--- config.mk ---
export PLATFORM = ihp-sg13g2
export DESIGN_NAME = serial_mag_comparator
export DESIGN_NICKNAME = d
export VERILOG_FILES = /design/src/rtl/cmp_pkg.sv /design/src/rtl/cmp_slice2.sv /design/src/rtl/serial_mag_comparator.sv
export SDC_FILE = /design/constraint.sdc
export NUM_CORES = 1
export LEC_CHECK = 0
export ABC_AREA = 1
export BUFFER_PORTS_ARGS = -buffer_cell sg13g2_buf_4
export CORE_AREA = 20 20 83 86
export CTS_BUF_LIST = sg13g2_buf_16
export CTS_CLUSTER_DIAMETER = 150
export CTS_CLUSTER_SIZE = 7
export DETAILED_ROUTE_END_ITERATION = 7
export DIE_AREA = 0 0 103 106
export PLACE_DENSITY_LB_ADDON = 0.1
export SLEW_MARGIN = 20
export SYNTH_ARGS = -nofsm -noshare
export SYNTH_HDL_FRONTEND = slang
export SYNTH_SLANG_ARGS = --single-unit
--- constraint.sdc ---
create_clock -name clk -period 2.64 [get_ports clk]
set_input_delay 0.528 -clock clk [delete_from_list [all_inputs] [get_ports clk]]
set_output_delay 0.528 -clock clk [all_outputs]
set_load 0.02 [all_outputs]
--- src/rtl/cmp_pkg.sv ---
// Shared types and constants for the digit-serial magnitude comparator.
// Latency: n/a (declarations only).
// Backpressure: n/a.
package cmp_pkg;

    localparam int DIGIT_W = 2;

    typedef enum logic [1:0] {
        S_IDLE    = 2'd0,
        S_COMPARE = 2'd1,
        S_DONE    = 2'd2
    } cmp_state_t;

endpackage

--- src/rtl/cmp_slice2.sv ---
// One 2-bit comparator slice: folds a digit pair into the running eq/gt state.
// Latency: purely combinational.
// Backpressure: none; the caller decides when the result is registered.
module cmp_slice2
    import cmp_pkg::*;
(
    input  logic [DIGIT_W-1:0] a,
    input  logic [DIGIT_W-1:0] b,
    input  logic               eq_in,
    input  logic               gt_in,
    output logic               eq_out,
    output logic               gt_out
);

    // Higher digits decide first: a digit matters only while all previous digits matched.
    assign eq_out = eq_in & (a == b);
    assign gt_out = gt_in | (eq_in & (a > b));

endmodule

--- src/rtl/serial_mag_comparator.sv ---
// Digit-serial unsigned compare of two DIGITS*2-bit words, MSB digit first.
// Latency: done/EQ/GT are valid the cycle after the final digit is accepted.
// Backpressure: in_ready is high only in COMPARE; in_valid low simply stalls the word.
module serial_mag_comparator
    import cmp_pkg::*;
#(
    parameter int DIGITS = 4
) (
    input  logic               clk,
    input  logic               reset,
    input  logic               start,
    input  logic               in_valid,
    input  logic [DIGIT_W-1:0] a,
    input  logic [DIGIT_W-1:0] b,
    output logic               in_ready,
    output logic               busy,
    output logic               done,
    output logic               EQ,
    output logic               GT
);

    localparam int CW = $clog2(DIGITS + 1);
    localparam logic [CW-1:0] LAST = CW'(DIGITS - 1);

    cmp_state_t    r_state;
    cmp_state_t    w_next;
    logic [CW-1:0] r_count;
    logic          r_eq;
    logic          r_gt;
    logic          r_eq_out;
    logic          r_gt_out;
    logic          w_eq_n;
    logic          w_gt_n;
    logic          w_accept;
    logic          w_last;

    // start wins over a digit presented in the same cycle, so it never counts as a beat.
    assign w_accept = (r_state == S_COMPARE) & in_valid & ~start;
    assign w_last   = (r_count == LAST);

    cmp_slice2 u_slice (
        .a      (a),
        .b      (b),
        .eq_in  (r_eq),
        .gt_in  (r_gt),
        .eq_out (w_eq_n),
        .gt_out (w_gt_n)
    );

    // State register.
    always_ff @(posedge clk) begin
        if (reset) begin
            r_state <= S_IDLE;
        end else begin
            r_state <= w_next;
        end
    end

    // Next-state logic: start always (re)enters COMPARE, aborting any word in flight.
    always_comb begin
        w_next = r_state;
        case (r_state)
            S_IDLE: begin
                if (start) w_next = S_COMPARE;
            end
            S_COMPARE: begin
                if (start)                  w_next = S_COMPARE;
                else if (w_accept && w_last) w_next = S_DONE;
            end
            S_DONE: begin
                if (start) w_next = S_COMPARE;
                else       w_next = S_IDLE;
            end
            default: w_next = S_IDLE;
        endcase
    end

    // FSM outputs decoded straight from the current state.
    always_comb begin
        in_ready = 1'b0;
        busy     = 1'b0;
        done     = 1'b0;
        case (r_state)
            S_COMPARE: begin
                in_ready = 1'b1;
                busy     = 1'b1;
            end
            S_DONE:  done = 1'b1;
            default: ;
        endcase
    end

    // Running eq/gt, digit counter and result registers; results move only on the final beat.
    always_ff @(posedge clk) begin
        if (reset) begin
            r_count  <= '0;
            r_eq     <= 1'b0;
            r_gt     <= 1'b0;
            r_eq_out <= 1'b0;
            r_gt_out <= 1'b0;
        end else if (start) begin
            r_count <= '0;
            r_eq    <= 1'b1;
            r_gt    <= 1'b0;
        end else if (w_accept) begin
            r_count <= r_count + CW'(1);
            r_eq    <= w_eq_n;
            r_gt    <= w_gt_n;
            if (w_last) begin
                r_eq_out <= w_eq_n;
                r_gt_out <= w_gt_n;
            end
        end
    end

    assign EQ = r_eq_out;
    assign GT = r_gt_out;

endmodule

* Word-level counts from Yosys, hierarchy flattened
Index checks and enable logic that the tools add are counted.
** Word-level totals
- Output and inout bits :: 5
- Input bits :: 8
- Bits in writable memories :: 0
- Bits in latches :: 0
- Register bits :: 9
- Memories :: 0
- Memory bits (read-only) :: 0
- Logic and storage cells :: 35
** Cells by class
- Bitwise logic cells :: 6
- Mux-type cells :: 9
- Divide/modulo/power cells :: 0
- $mul :: 0
- Reductions and logical operators :: 6
- Shift operators :: 0
- Order comparisons :: 1
- $add $sub $neg :: 1
- Equal/unequal tests :: 6
** Operators by type and width (number)
- $mux W2 :: 3
- $pmux W2 S3 :: 1
- $mux W1 :: 5
- $and A1 B1 Y1 :: 4
- $add A3 B1 Y3 const B :: 1
- $eq A3 B2 Y1 const B :: 1
- $ne A3 B2 Y1 const B :: 1
- $reduce_and A3 Y1 :: 1
- $eq A2 B1 Y1 const B :: 1
- $eq A2 B2 Y1 :: 1
- $eq A2 B2 Y1 const B :: 1
- $gt A2 B2 Y1 :: 1
- $logic_not A2 Y1 :: 1
- $ne A2 B2 Y1 const B :: 1
- $reduce_and A2 Y1 :: 1
- $reduce_bool A2 Y1 :: 1
- $reduce_or A2 Y1 :: 1
- $logic_and A1 B1 Y1 :: 1
- $not A1 Y1 :: 1
- $or A1 B1 Y1 :: 1

* Depth between registers and ports, before layout
Gate-level depths: netlist of the first run.
- Depth after elaboration :: 7
- Depth in mapped cells :: 8
- Depth with buffers taken out :: 8

* Modules after synthesis
From an unflattened synthesis of the first run, not the netlist that was laid out.
** Unflattened totals
- Cell total of the unflattened synthesis :: 80
- Area, all modules :: 1028.8 um^2
** Modules (own cells, without submodules)
- serial_mag_comparator :: seq. area each 440.9 um^2, cells an instance 60, instances 1, area each 867.3 um^2
- cmp_slice2 :: seq. area each 0.0 um^2, cells an instance 20, instances 1, area each 161.5 um^2

* Worst setup path after synthesis of the first run
OpenSTA, ideal clock, no wires.
- Kind :: input port to flip-flop
- Start point :: input port start
- End point :: register r_gt_out, in the netlist GT
- Required time :: 2522 ps
- Setup time :: 118 ps
- Path buffers :: 0
- Path slack :: 1462 ps
- Stages on the path :: 7
- Arrival :: 1061 ps
- Cell sequence :: inv_4 > nand2_2 > nor2_2 > nand3b_1 > inv_1 > nor2b_1 > nor2b_1
** On the way
- Cells in the longest elaborated chain, start to end :: 3
** Ends and longest elaborated chain
- start, declared :: RTL line serial_mag_comparator.sv:11 : input logic start,
- $not A1 Y1 (no line) (*)
- $and A1 B1 Y1 :: RTL line serial_mag_comparator.sv:38 : assign w_accept = (r_state == S_COMPARE) & in_valid & ~start;
- $reduce_and A3 Y1 (no line) (*)
- end signal, assigned :: RTL line serial_mag_comparator.sv:111 : r_gt_out <= w_gt_n;
- end, declared :: RTL line serial_mag_comparator.sv:31 : logic r_gt_out;
Mark *: on every way between the ends. The rest lies on a longest branch, timed or not.
A chain may end at the register's enable or synchronous reset.

* Worst setup path in the final report of the first run
Ends and elaborated chain as after synthesis.

==> flow_metrics.py, run 1 <==
metrics = {
    "cts": {
        "post_cts_resize_count": 0,
        "cts_tree": "built",
        "ctsHtreeMaxLevel": 1,
        "clk_path_buf_depth": 2,
        "cts_sinks": 9,
        "worstSkewPairLatency_ns": 0.12,
        "clockRootBuffer": "buf_16",
        "postCtsSetupRepairBufs": 0,
        "numCtsBuffers": 3,
        "cts_hold_buf": 0,
        "path_clk_slew_ns": 0.02,
    },
    "routing": {
        "ant_nets": 0,
        "drcViolationCount": 0,
        "vias": 439,
        "wl_um": 1620,
        "dr.first_iter.drc_count": 0,
        "viasPerCell": 4.67,
        "first_pass_iters": 1,
        "wl_per_cell_um": 17.2,
    },
    "outcome": {
        "status": "completed",
    },
    "flow_run": {
        "max_cap_viol_count": 0,
    },
    "synthesis": {
        "yosysSeqAreaShare_pct": 47.7,
        "syn_avg_cell_area_um2": 13.0,
        "ys_warn_count": 1,
        "yosys_register_bits": 9,
        "synth.distinct_cells": 16,
        "syn_inst": 71,
        "syn-cell-area_um2": 924,
    },
    "sta": {
        "tns_ns": 0,
        "fanout_violations": 0,
        "slew_viol_final": 0,
        "hold_viol": 0,
        "holdWs_ns": 0.297,
        "setup_violations": 0,
        "rsz0062_at_grt": "false",
        "worst_pin_slew_ns": 0.163,
        "fin_crit_sh_pct": 46.6,
        "slew_headroom_pct": 93.5,
        "skew_ns": 0.000445,
        "post-route-min-period_ns": 1.23,
        "fmax_mhz": 812,
    },
    "global_route": {
        "antenna_found_initial": 0,
        "grt_pass1_wl_um": 2770,
        "grt_overflow": 0,
        "grt_max_degree": 9,
        "grt_usage_pct": 2.46,
        "grt_pass1_vias": 480,
    },
    "final_layout": {
        "regArea_um2": 441,
        "final_layout_size_suffix_gt1_share_pct": 20.2,
        "synthToLayoutAreaGrowth_pct": 39.7,
        "fillers": 265,
        "multi_input_area_um2": 376,
        "n_antenna_cell": 0,
        "fin_nets": 103,
    },
    "placed_design": {
        "dp.final_hpwl_um": 1390,
        "place.gp.congestion": 0.524,
        "port_buffers": 12,
    },
    "die": {
        "initial_utilization_pct": 24.5,
        "design.core.area_um2": 3770,
        "dieArea_um2": 10900,
        "dieHeight_um": 106,
        "tapCellCount": 0,
        "placementRows": 16,
        "die_w_um": 103,
        "io_pins": 13,
    },
    "pwr": {
        "p_leak_nw": 160,
        "power_per_cell_area_nw_per_um2": 330,
        "ir_drop_uv": 2590,
    },
    "setup_path": {
        "path_max_fanout": 8,
        "crit_type": "primary input to flip-flop",
        "critPathLaunchType": "primary input",
        "endpoint_kind": "flip-flop",
        "worstPathArrival_ns": 1.23,
        "required_ns": 2.64,
    },
    "min_path": {
        "holdCritPathClass": "flip-flop to flip-flop",
    },
}
## kinds of logic after synthesis
logic type	share of synthesized area, %
AOI/OAI and AO/OA	11.8
other	0.786
DFF	47.7
and+or+nand+nor	28.9
buffers and inverters	10.8
## Yosys cell counts, drive strengths merged
library cell	number	area share, %
nor2b	3	2.9
dfrbpq	9	48
nand3b	1	1.4
a21oi	10	9.8
nand3	1	0.98
nand2	11	9.0
o21ai	2	2.0
nor3	2	2.0
nor2	14	11
buf	1	0.79
inv	15	10
nor4	1	1.2
tiehi	1	0.79
## power breakdown
group | total [mW] | internal [mW] | switching [mW]
Sequential | 0.190 | 0.188 | 0.00164
Combinational | 0.0245 | 0.0114 | 0.0130
Clock | 0.212 | 0.166 | 0.0458
Total | 0.426 | 0.365 | 0.0605
## layer usage
metal / track usage, % / routed length, um / up-vias
Metal3: 4.02 / 726 / 0
Metal2: 6.11 / 894 / 177
Metal1: - / - / 262
Metal4: 0 / 0 / 0
Metal5: 0 / 0 / -
## layout by cell type (no fill, tap or decap)
cell type	instances
inv_1	14
nor2_1	13
buf_4	12
nand2_1	10
a21oi_1	10
dfrbpq_1	9
tiehi	9
nor2b_1	3
buf_16	3
inv_4	2
o21ai_1	2
nor3_1	2
nand2_2	1
nor2_2	1
nand3b_1	1
nand3_1	1
nor4_1	1
## per-stage QoR
step | total power [mW] | std cells | area (um2) | utilization, % | setup slack (ns)
finish | 0.426 | 94 | 1290 | 34.2 | 1.41
global route | 0.439 | 94 | 1290 | 34.2 | 1.30
CTS | 0.429 | 94 | 1290 | 34.2 | 1.41
detailed placement | 0.215 | 90 | 1150 | 30.4 | 1.28
global placement | 0.215 | 90 | 1150 | 30.4 | 1.32
floorplan | 0.203 | 79 | 982 | - | 1.46
## final cells by class
type / count / share of cell area, %
Sequential cell: 9 / 34.2
Tie cell: 9 / 5.06
Clock inverter: 1 / 0.422
Inverter: 15 / 7.17
Multi-Input combinational cell: 45 / 29.1
Clock buffer: 3 / 10.5
Timing Repair Buffer: 12 / 13.5
## final timing paths
kind | start | endpoint | slack (ns) | depth (start not counted)
hold / removal | r_count[1] | r_count[1] | 0.30 | 2
setup / recovery | start | GT | 1.41 | 8
setup reg to reg | r_state[0] | GT | 1.66 | 6
hold reg to reg | r_count[1] | r_count[1] | 0.30 | 2
## sequential cells by signal, indices dropped and copies added (netlist names)
name     count
EQ           1
r_eq         1
r_count      3
r_gt         1
r_state      2
GT           1
## critical path: stages
cell	delay, ns
buf_4	0.06
inv_4	0.03
nand2_2	0.05
nor2_2	0.14
nand3b_1	0.20
inv_1	0.07
nor2b_1	0.10
nor2b_1	0.04
(Power assumes the default switching activity.)
==> inputs of run 2 (changes only) <==
--- a/config.mk
+++ b/config.mk
@@ -5,7 +5,7 @@
 export SDC_FILE = /design/constraint.sdc
 export NUM_CORES = 1
 export LEC_CHECK = 0
-export ABC_AREA = 1
+export ABC_AREA = 0
 export BUFFER_PORTS_ARGS = -buffer_cell sg13g2_buf_4
 export CORE_AREA = 20 20 83 86
 export CTS_BUF_LIST = sg13g2_buf_16
==> constraint.sdc (replaced) <==
create_clock -name clk -period 1 [get_ports clk]
set_input_delay 0.2 -clock clk [delete_from_list [all_inputs] [get_ports clk]]
set_output_delay 0.2 -clock clk [all_outputs]
set_load 0.02 [all_outputs]
==> run 2 against run 1 <==
Net effect:
- worst setup slack got worse by 1.3 ns
- wire length fell by 4.0%
- register-to-register slack got worse by 1.6 ns
- cell area fell by 4.8%
- sequential power rose to 2.6 times the previous value
- total power rose to 2.6 times the previous value
- largest cell class unchanged
==> flow_metrics.py, run 2 <==
metrics = {
    "synthesis": {
        "syn_avg_cell_area_um2": 16.3,
        "yosysSeqAreaShare_pct": 51.2,
        "synth_common_cells": "9 x dfrbpq_1, 5 x a21oi_1, 5 x nor2_1",
        "syn-cell-area_um2": 862,
        "synth.distinct_cells": 22,
        "synth_top_area_share_pct": 51.2,
        "syn_inst": 53,
        "synth_top_area_cell": "dfrbpq_1",
        "ys_warn_count": 1,
        "netlist_top_cells_area": "dfrbpq_1 51%, a21oi_1 5.3%, xnor2_1 5.1%, nand2b_1 4.2%, nor2_1 4.2%",
        "yosys_register_bits": 9,
        "synthFlopType": "dfrbpq_1",
        "synth.most_common_cell": "dfrbpq_1",
    },
    "sta": {
        "fin_crit_sh_pct": 89.9,
        "hold_viol": 0,
        "slew_headroom_pct": 93.7,
        "fmax_mhz": 1110,
        "setup_violations": 0,
        "worst_pin_slew_ns": 0.159,
        "skew_ns": 0.000650,
        "fanout_violations": 0,
        "rsz0062_at_grt": "false",
        "slew_viol_final": 0,
        "tns_ns": 0,
        "post-route-min-period_ns": 0.899,
    },
    "routing": {
        "wl_metal2_um": 777,
        "vias": 398,
        "first_pass_iters": 2,
        "drcViolationCount": 0,
        "viasPerCell": 5.17,
        "ant_nets": 0,
        "dr.first_iter.drc_count": 48,
        "metal4WireLength_um": 5,
        "wl_per_cell_um": 20.2,
        "wl_um": 1560,
        "wl_metal3_um": 772,
    },
    "die": {
        "initial_utilization_pct": 22.8,
        "tapCellCount": 0,
        "dieHeight_um": 106,
        "die_w_um": 103,
        "placementRows": 16,
        "design.core.area_um2": 3770,
        "io_pins": 13,
        "dieArea_um2": 10900,
    },
    "final_layout": {
        "largest_register_ff_count": 3,
        "stdcell_count": 77,
        "final_layout_size_suffix_gt1_share_pct": 23.4,
        "regMostFlops": "r_count",
        "mostFrequentLayoutCell": "buf_4",
        "n_antenna_cell": 0,
        "fin_nets": 86,
        "largest_registers": "r_count: 3 flops, r_state: 2 flops",
        "post-route-util_pct": 32.5,
        "final_cell_mix": "12 x buf_4, 9 x dfrbpq_1, 9 x tiehi",
        "synthToLayoutAreaGrowth_pct": 42.5,
    },
    "pwr": {
        "power.switching_uw": 157,
        "p_leak_nw": 165,
        "pwr-share-seq_pct": 44.6,
        "power_frac_clock_pct": 50.2,
        "ir_drop_uv": 5120,
        "pwr-share-comb_pct": 5.2,
        "power_per_cell_area_nw_per_um2": 912,
        "p_int_uw": 964,
        "p_sw_share_pct": 14.0,
    },
    "setup_path": {
        "path_cells": "nand2_1, or4_1, a221oi_1",
        "slowest_stage": "or4_1",
        "worst_path_largest_cell_delay_ns": 0.29,
        "critPathLaunchType": "flip-flop",
        "worstPathArrival_ns": 0.87,
        "path_buf_inv": 0,
        "crit_type": "flip-flop to flip-flop",
        "cp_top_family": "simple AND/OR/NAND/NOR gates",
        "required_ns": 0.97,
        "endpoint_kind": "flip-flop",
        "path_max_fanout": 6,
    },
    "global_route": {
        "grt_usage_pct": 2.30,
        "grt_overflow": 0,
        "grt_pass1_vias": 430,
        "grt_pass1_wl_um": 2670,
        "grt_max_degree": 8,
        "antenna_found_initial": 0,
    },
    "cts": {
        "path_clk_slew_ns": 0.02,
        "clockRootBuffer": "buf_16",
        "clk_path_buf_depth": 2,
        "post_cts_resize_count": 0,
        "cts_sinks": 9,
        "cts_hold_buf": 0,
        "numCtsBuffers": 3,
        "worstSkewPairLatency_ns": 0.12,
        "ctsHtreeMaxLevel": 1,
        "cts_tree": "built",
    },
    "placed_design": {
        "dp_cells": 71,
        "place.gp.congestion": 0.503,
        "port_buffers": 12,
        "dp.final_hpwl_um": 1260,
    },
    "flow_run": {
        "max_cap_viol_count": 0,
    },
    "outcome": {
        "status": "completed",
    },
    "min_path": {
        "holdCritPathClass": "primary input to flip-flop",
    },
}
run 2: changes by cell type in the layout (fill, tap and decap cells not counted), moves of 2 or more:
cell and delta:
a21oi_1 -5, buf_1 +2, inv_1 -9, inv_4 -2
nand2_1 -7, nand2b_1 +4, nor2_1 -8, o21ai_1 +2
or2_1 +2, xnor2_1 +3
run 2: per-layer routing:
metal | track usage (%) | part of all wire [%]
Metal5 | 0 | 0
Metal4 | 0 | 0.32
Metal3 | 3.82 | 50
Metal2 | 5.66 | 50
run 2: layout make-up:
class,count,area (um2)
fillers,260,2550
repair buffers,14,189
multi-input cells,37,370
flip-flops and latches,9,441
tie cells,9,65.3
inverters,4,21.8
clock inverters,1,5.44
clock buffers,3,136
run 2: stage by stage:
step,hold slack [ns],power (mW),worst slack (ns),area (um2)
2_1_floorplan,0.251,0.531,0.167,920
3_3_place_gp,0.277,0.563,0.0470,1070
3_5_place_dp,0.266,0.561,0.0266,1070
4_1_cts,0.241,1.13,0.0465,1210
5_1_grt,0.248,1.15,0.0185,1230
6_report,0.242,1.12,0.101,1230
run 2: timing repair:
action | 4_1_cts | 5_1_grt
setup buffers | 0 | 2
setup endpoints to repair | 0 | 1
hold endpoints to repair | 0 | 0
run 2: path summary, 6_finish.rpt:
check | endpoint | slack, ns | cells past startpoint | startpoint
setup reg to reg | GT | 0.10 | 3 | r_count[1]
hold reg to reg | r_state[1] | 0.27 | 1 | r_count[2]
hold / removal | r_eq | 0.24 | 2 | reset
setup / recovery | GT | 0.10 | 3 | r_count[1]
run 2: logic make-up after synthesis:
| family | Yosys count | synth area share, % |
|---|---|---|
| AO/OA/AOI/OAI | 10 | 11.2 |
| XOR/XNOR | 3 | 5.05 |
| buffers and inverters | 6 | 5.05 |
| flip-flops | 9 | 51.2 |
| other | 1 | 0.842 |
| AND/OR/NAND/NOR | 24 | 26.7 |
run 2: power groups by stage:
stage          clock [mW]  combinational, mW  sequential, mW
5_1_grt             0.585             0.0660           0.500
4_1_cts             0.570             0.0588           0.500
3_3_place_gp            0             0.0597           0.503
6_report            0.563             0.0584           0.500
2_1_floorplan           0             0.0294           0.502
3_5_place_dp            0             0.0584           0.503
==> inputs of run 3 (changes only) <==
==> constraint.sdc (replaced) <==
create_clock -name clk -period 0.9 [get_ports clk]
set_input_delay 0.09 -clock clk [delete_from_list [all_inputs] [get_ports clk]]
set_output_delay 0.09 -clock clk [all_outputs]
set_load 0.02 [all_outputs]
==> run 3 against run 2 <==
Net effect:
- hold slack worse by 0.11 ns
- first-iteration DRC count down 60%
- non-clock buffer count is 1 higher
- critical endpoint is now EQ
- worst setup slack got worse by 0.060 ns
- wire length decreased by 0.13%
- largest cell class unchanged
- sequential share of layout area is 0.21 points lower
- cell area grew 0.59%
- die area is the same
- final cell count up 1.3%
- global-route usage down 0.13 points
==> flow_metrics.py, run 3 (synthesized netlist as in run 2, its figures left out) <==
metrics = {
    "pwr": {
        "p_leak_nw": 165,
        "power_per_cell_area_nw_per_um2": 1010,
        "ir_drop_uv": 6020,
    },
    "final_layout": {
        "fillers": 254,
        "n_antenna_cell": 0,
        "fin_nets": 87,
        "mostFrequentLayoutCell": "buf_4",
        "post-route-util_pct": 32.7,
        "final_layout_size_suffix_gt1_share_pct": 23.1,
        "largest_register_ff_count": 3,
        "synthToLayoutAreaGrowth_pct": 43.4,
        "largest_registers": "r_count: 3 flops, r_state: 2 flops",
        "regMostFlops": "r_count",
        "final_cell_mix": "12 x buf_4, 9 x dfrbpq_1, 9 x tiehi",
    },
    "routing": {
        "viasPerCell": 5.03,
        "drcViolationCount": 0,
        "wl_um": 1550,
        "vias": 392,
        "dr.first_iter.drc_count": 19,
        "first_pass_iters": 4,
        "ant_nets": 0,
        "wl_per_cell_um": 19.9,
    },
    "cts": {
        "worstSkewPairLatency_ns": 0.12,
        "numCtsBuffers": 3,
        "post_cts_resize_count": 0,
        "cts_hold_buf": 0,
        "path_clk_slew_ns": 0.02,
        "clockRootBuffer": "buf_16",
        "cts_sinks": 9,
        "clk_path_buf_depth": 2,
        "ctsHtreeMaxLevel": 1,
        "cts_tree": "built",
    },
    "setup_path": {
        "r2r_cells": 4,
        "crit_path_end": "EQ",
        "required_ns": 0.90,
        "r2r_setup_slack_ns": 0.04,
        "crit_start": "r_state[1]",
        "r2r_start": "r_state[1]",
        "worstPathArrival_ns": 0.86,
        "critPathLaunchType": "flip-flop",
        "path_max_fanout": 6,
        "reg2reg_to": "EQ",
        "crit_type": "flip-flop to flip-flop",
        "endpoint_kind": "flip-flop",
    },
    "die": {
        "dieArea_um2": 10900,
        "dieHeight_um": 106,
        "die_w_um": 103,
        "io_pins": 13,
        "tapCellCount": 0,
        "initial_utilization_pct": 22.8,
        "design.core.area_um2": 3770,
        "placementRows": 16,
    },
    "sta": {
        "fanout_violations": 0,
        "slew_headroom_pct": 93.3,
        "post-route-min-period_ns": 0.859,
        "setup_violations": 0,
        "fin_crit_sh_pct": 95.4,
        "skew_ns": 0.000117,
        "slew_viol_final": 0,
        "rsz0062_at_grt": "true",
        "worst_pin_slew_ns": 0.169,
        "holdWs_ns": 0.136,
        "fmax_mhz": 1160,
        "hold_viol": 0,
    },
    "placed_design": {
        "place.gp.congestion": 0.501,
        "port_buffers": 12,
        "dp.final_hpwl_um": 1290,
    },
    "global_route": {
        "grt_overflow": 0,
        "grt_max_degree": 8,
        "grt_pass1_wl_um": 2500,
        "grt_pass1_vias": 401,
        "antenna_found_initial": 0,
        "grt_usage_pct": 2.18,
    },
    "flow_run": {
        "max_cap_viol_count": 0,
    },
    "outcome": {
        "status": "completed",
    },
    "min_path": {
        "holdCritPathClass": "primary input to flip-flop",
    },
}
## run 3: changes by cell type in the layout (fill, tap and decap cells not counted)
cell / delta
buf_1: +1
## run 3: worst min path at each step
| stage | from | endpoint | slack [ns] | cells after the start |
|---|---|---|---|---|
| finish | reset | GT | 0.14 | 2 |
| global placement | reset | r_eq | 0.26 | 2 |
| floorplan | reset | r_eq | 0.14 | 1 |
| detailed placement | reset | r_eq | 0.25 | 2 |
| global route | reset | GT | 0.14 | 2 |
| CTS | reset | GT | 0.13 | 2 |
## run 3: repair_timing
action,in CTS,in global routing
endpoints found under the setup margin,2,1
hold endpoints to repair,0,0
setup buffers,0,0
pin swaps,1,0
## run 3: final cells by class
| type | instances | area, um2 | area share, % |
|---|---|---|---|
| sequential | 9 | 441 | 35.7 |
| multi-input combinational | 37 | 370 | 30.0 |
| timing repair buffer | 15 | 196 | 15.9 |
| clock buffer | 3 | 136 | 11.0 |
| tie | 9 | 65.3 | 5.29 |
| inverter | 4 | 21.8 | 1.76 |
| clock inverter | 1 | 5.44 | 0.441 |
## run 3: critical path, cell delays in order (launching register included)
cell	delay [ns]
dfrbpq_1	0.18
nand2b_2	0.12
or4_1	0.25
nor3_2	0.11
nand2b_1	0.08
## run 3: power by group
| group | internal [mW] | switching [mW] |
|---|---|---|
| combinational | 0.0344 | 0.0345 |
| clock | 0.488 | 0.135 |
| sequential | 0.551 | 0.00315 |
## run 3: metal layers
metal   up-vias  routed length (um)  track usage, %
Metal5        -                   0               0
Metal4        0                   2               0
Metal3        2                 793            3.65
Metal2      166                 758            5.29
Metal1      224                   -               -
## run 3: stage by stage
stage | setup TNS, ns | setup slack [ns] | instance area [um2] | std cells | power, mW
after CTS | 0 | 0.0407 | 1240 | 78 | 1.25
after floorplan | 0 | 0.0666 | 920 | 61 | 0.590
after global placement | 0 | 0.0340 | 1090 | 74 | 0.628
after detailed placement | 0 | 0.00701 | 1090 | 74 | 0.627
final | 0 | 0.0410 | 1240 | 78 | 1.25
after global routing | -0.00592 | -0.00592 | 1240 | 78 | 1.28
